`src/rtl/fir_mac_sequencer_pkg.sv`:
```
// Shared types and sizing for the time-multiplexed FIR filter.
// The default N/NTAPS values match the existing delay-chain filter.
package fir_pkg;

  typedef enum logic [1:0] {S_IDLE, S_MAC, S_OUT} fir_state_t;

  localparam int N_DEF     = 32;
  localparam int NTAPS_DEF = 8;

  // Wide enough to hold NTAPS full-scale products without overflow.
  function automatic int acc_width(input int n, input int ntaps);
    return 2 * n + $clog2(ntaps);
  endfunction

endpackage

```
`src/rtl/fir_mac_sequencer_mac.sv`:
```
// Shared signed multiply-accumulate for the FIR sequencer.
// This is the only multiplier in the filter.
module fir_mac
  import fir_pkg::*;
#(
  parameter int N     = N_DEF,
  parameter int ACC_W = acc_width(N_DEF, NTAPS_DEF)
) (
  input  logic                    clk,
  input  logic                    rst,
  input  logic                    ena,
  input  logic                    clr,
  input  logic                    en_acc,
  input  logic signed [N-1:0]     a,
  input  logic signed [N-1:0]     b,
  output logic signed [ACC_W-1:0] acc
);

  logic signed [2*N-1:0] prod;

  assign prod = (2*N)'(a) * (2*N)'(b);

  always_ff @(posedge clk or posedge rst) begin
    if (rst) begin
      acc <= '0;
    end else if (ena) begin
      if (clr)
        acc <= '0;
      else if (en_acc)
        acc <= acc + ACC_W'(prod);
    end
  end

endmodule

```
`src/rtl/fir_mac_sequencer.sv`:
```
// Time-multiplexed FIR: one shared MAC walks NTAPS taps per accepted sample.
// Define FIR_SAT_EN to clamp y_out to the N-bit signed range instead of wrapping.
module fir_mac_sequencer
  import fir_pkg::*;
#(
  parameter int N     = N_DEF,
  parameter int NTAPS = NTAPS_DEF
) (
  input  logic                       clk,
  input  logic                       rst,
  input  logic                       ena,
  input  logic signed [N-1:0]        x_in,
  input  logic                       x_valid,
  output logic                       x_ready,
  output logic signed [N-1:0]        y_out,
  output logic                       y_valid,
  input  logic                       y_ready,
  input  logic                       coef_we,
  input  logic [$clog2(NTAPS)-1:0]   coef_addr,
  input  logic signed [N-1:0]        coef_data,
  output logic                       busy
);

  localparam int ACC_W = acc_width(N, NTAPS);
  localparam int AW    = $clog2(NTAPS);

  fir_state_t              state;
  logic [AW-1:0]           head;
  logic [AW-1:0]           tap;
  logic [AW-1:0]           head_nxt;
  logic [AW-1:0]           rd_idx;
  logic signed [N-1:0]     hist [NTAPS];
  logic signed [N-1:0]     coef [NTAPS];
  logic signed [ACC_W-1:0] acc;
  logic                    accept;
  logic                    coef_ok;

  function automatic logic signed [N-1:0] out_fn(input logic signed [ACC_W-1:0] a);
`ifdef FIR_SAT_EN
    logic signed [ACC_W-1:0] hi;
    logic signed [ACC_W-1:0] lo;
    hi = ACC_W'({1'b0, {(N-1){1'b1}}});
    lo = -hi - 1;
    if (a > hi)
      return N'(hi);
    else if (a < lo)
      return N'(lo);
    else
      return N'(a);
`else
    return N'(a);
`endif
  endfunction

  assign x_ready  = (state == S_IDLE) & ena;
  assign accept   = x_ready & x_valid;
  assign coef_ok  = x_ready & coef_we & (int'(coef_addr) < NTAPS);
  assign head_nxt = (int'(head) == NTAPS - 1) ? '0 : head + 1'b1;

  // Circular read pointer: newest sample first, walking back in time.
  always_comb begin
    rd_idx = head - tap;
    if (head < tap)
      rd_idx = AW'(int'(head) + NTAPS - int'(tap));
  end

  fir_mac #(.N(N), .ACC_W(ACC_W)) u_mac (
    .clk    (clk),
    .rst    (rst),
    .ena    (ena),
    .clr    (accept),
    .en_acc (state == S_MAC),
    .a      (coef[tap]),
    .b      (hist[rd_idx]),
    .acc    (acc)
  );

  always_ff @(posedge clk or posedge rst) begin
    if (rst) begin
      state   <= S_IDLE;
      head    <= '0;
      tap     <= '0;
      y_out   <= '0;
      y_valid <= 1'b0;
      busy    <= 1'b0;
      for (int i = 0; i < NTAPS; i++) begin
        hist[i] <= '0;
        coef[i] <= '0;
      end
    end else if (ena) begin
      if (coef_ok)
        coef[coef_addr] <= coef_data;
      case (state)
        S_IDLE: begin
          if (x_valid) begin
            head           <= head_nxt;
            hist[head_nxt] <= x_in;
            tap            <= '0;
            busy           <= 1'b1;
            state          <= S_MAC;
          end
        end
        S_MAC: begin
          if (int'(tap) == NTAPS - 1)
            state <= S_OUT;
          else
            tap <= tap + 1'b1;
        end
        S_OUT: begin
          // First OUT cycle captures the settled accumulator; then wait for the consumer.
          if (!y_valid) begin
            y_out   <= out_fn(acc);
            y_valid <= 1'b1;
          end else if (y_ready) begin
            y_valid <= 1'b0;
            busy    <= 1'b0;
            state   <= S_IDLE;
          end
        end
        default: state <= S_IDLE;
      endcase
    end
  end

endmodule

```
`config.mk`:
```
export PLATFORM = asap7
export DESIGN_NAME = fir_mac_sequencer
export DESIGN_NICKNAME = d
export VERILOG_FILES = /design/src/rtl/fir_mac_sequencer_pkg.sv /design/src/rtl/fir_mac_sequencer_mac.sv /design/src/rtl/fir_mac_sequencer.sv
export SDC_FILE = /design/constraint.sdc
export NUM_CORES = 2
export LEC_CHECK = 0
export ABC_AREA = 0
export BUFFER_PORTS_ARGS = -buffer_cell BUFx2_ASAP7_75t_R
export CORE_MARGIN = 1
export CORE_UTILIZATION = 40
export CORNER = TC
export DETAILED_ROUTE_END_ITERATION = 6
export GPL_TIMING_DRIVEN = 0
export SETUP_SLACK_MARGIN = 15.0
export SYNTH_ARGS = -nofsm -noshare
export SYNTH_HDL_FRONTEND = slang
export SYNTH_SLANG_ARGS = --single-unit
```
`constraint.sdc`:
```
# times in ps, capacitances in fF
create_clock -name clk -period 5190 [get_ports clk]
set_input_delay 1038 -clock clk [delete_from_list [all_inputs] [get_ports clk]]
set_output_delay 1038 -clock clk [all_outputs]
set_load 1 [all_outputs]
```
==> flow_summary.yaml <==
floorplanning:
  fp.dieH_um: 42.9
  chipWidth_um: 42.9
  start_util_pct: 40.2
  rows: 151
  core_sq_um: 1670
  ios: 108
  dieArea_sq_um: 1840
worst_setup_path:
  worstPathRequired_ps: 4152
  end_kind: "output port"
  arrival_ps: 1147
  reg2regPathDepth: 47
  critPathLaunchType: "input pin"
  criticalPathCategory: "input pin to output port"
  critical_path_peak_fanout: 9
logic_synthesis:
  synth-seq-cells: 586
  synthCells: 5046
  synthesis.area_sq_um: 671
  synth_ff_type: "DFFASRHQNx1"
  synth_top_cell_by_area: "DFFASRHQNx1"
  yosys-top-cells-area: "DFFASRHQNx1 33%, FAx1 13%, NAND2x1 12%"
  yosys.area.top_type_share_pct: 33.1
  avgSynthCellArea_sq_um: 0.133
  ys_seq_area_share_pct: 33.1
  synth_warnings: 1
  synth.distinct_cells: 42
  async_flop_share_pct: 100
cts:
  cts_tree: "built"
  post_cts_resized: 0
  htreeDepth: 2
  clock-sinks: 586
  cts.clk_slew.worst_paths_ps: 16
  postCtsSetupBuffers: 0
  cts_buffers: 37
  hold_buffers: 0
  cts_root_buf: "BUFx8"
  clk_latency_ps: 106
  clockBufferDepth: 3
sta:
  fin_worst_skew_ps: 13.6
  drv_slew: 0
  post-route-period-util_pct: 42.1
  setup_viol: 0
  worstMarginPinSlew_ps: 257
  rsz0062_at_grt: "no"
  tns_ps: 0
  hold_violations: 0
  timing.fmax_mhz: 458
  min_period_ps: 2185
  slew_headroom_pct: 19.8
worst_hold_path:
  whs_path_depth: 2
  hp-class: "flip-flop to flip-flop"
place:
  gp_congestion: 0.609
  port_buffers: 106
  dp_hpwl_mm: 14.3
finish:
  final_common_cell: "NAND2x1"
  area_growth_pct: 9.74
  fin_nets: 6287
  diodes: 0
  drive_above_1_share_pct: 36.6
  final_cell_mix: "890 x NAND2x1, 731 x INVx1, 626 x OA21x2"
route:
  drt_wl_total_mm: 19.1
  via_per_inst: 7.65
  drt_iter0_drc: 1060
  route.detailed.drc: 0
  wl_per_cell_um: 3.08
  ant_nets: 0
  dr.pass1.iters: 4
  vias: 47400
global_route:
  grt_pass1_wl_mm: 27.4
  grt_pass1_vias: 42300
  overflow: 0
  grt.total_usage_pct: 12.3
  grt_max_degree: 57
outcome:
  outcome: "finished, final reports clean"
run:
  cap_violations: 0
[registers in the layout (all words and copies together), names as in the netlist]
name and flops:
tap 3, y_valid 1, coef 256, u_mac.acc 32, busy 1, y_out 32, head 3, hist 256
state 2
[final timing paths]
path | start | endpoint | slack (ps)
min reg2reg | coef[35] | coef[35] | 69
max in group asynchronous | rst | y_out[31] | 3961
max | ena | x_ready | 3005
min | coef[35] | coef[35] | 69
min in group asynchronous | rst | coef[152] | 953
max reg2reg | tap[0] | u_mac.acc[30] | 3254
[critical path, stage by stage]
cell and delay, ps:
BUFx2 27, AND3x1 28, BUFx2 27, BUFx2 24
[routing by layer]
metal	share of wire, %	wire length [um]	GRT usage [%]
M2	36	6900	29.3
M3	50	9440	25.3
M7	0.016	3	0
M4	12	2320	3.63
M5	2.0	388	1.74
M6	0.042	8	0
[synthesized netlist by cell type (2+ instances only)]
master,n
AND2x2,453
AND3x1,31
AND4x1,10
AO21x1,75
AO221x1,6
AO22x1,12
AO32x1,2
AOI211x1,60
AOI21x1,8
AOI221x1,2
BUFx2,307
BUFx3,12
BUFx4f,2
BUFx6f,2
DFFASRHQNx1,586
FAx1,426
INVx1,732
INVx2,2
MAJx2,39
NAND2x1,890
NOR2x1,59
NOR3x1,6
OA211x2,152
OA21x2,626
OA221x2,2
OA22x2,2
OAI21x1,68
OAI22x1,15
OR2x2,85
OR3x1,98
OR4x1,14
XNOR2x1,2
XNOR2x2,159
XOR2x2,93
[metrics by stage]
step	std cells	util [%]	setup slack, ps	hold WS, ps	instance area (sq um)
detailed placement	6127	43.2	3007	69.0	720
floorplan	5631	-	2513	55.1	696
CTS	6194	44.2	3007	68.8	736
global route	6194	44.2	3004	70.4	736
global placement	6115	42.9	1867	68.8	715
finish	6194	44.2	3005	68.8	736
[cell families after synthesis]
group	count (synthesis)	share of synthesized area, %
AO/OA/AOI/OAI	1035	17.1
adder cells (fa/ha/maj)	465	13.7
flip-flops	586	33.1
AND/OR/NAND/NOR	1648	21.6
other	1	0.00652
XOR/XNOR	254	6.08
buffers and inverters	1057	8.36
[layout make-up]
type | instances | area (sq um)
repair buffers | 118 | 12.7
inverters | 734 | 32.2
well taps | 378 | 11.0
tie cells | 586 | 25.6
clock inverters | 10 | 1.74
clock buffers | 57 | 14.2
fillers | 8625 | 931
multi-input cells | 3402 | 392
flip-flops and latches | 586 | 222
plain buffers | 323 | 24.0
Power is left out: the tool's default activity adds up to more than one toggle a clock period on the data nets, which glitch-free logic cannot reach.
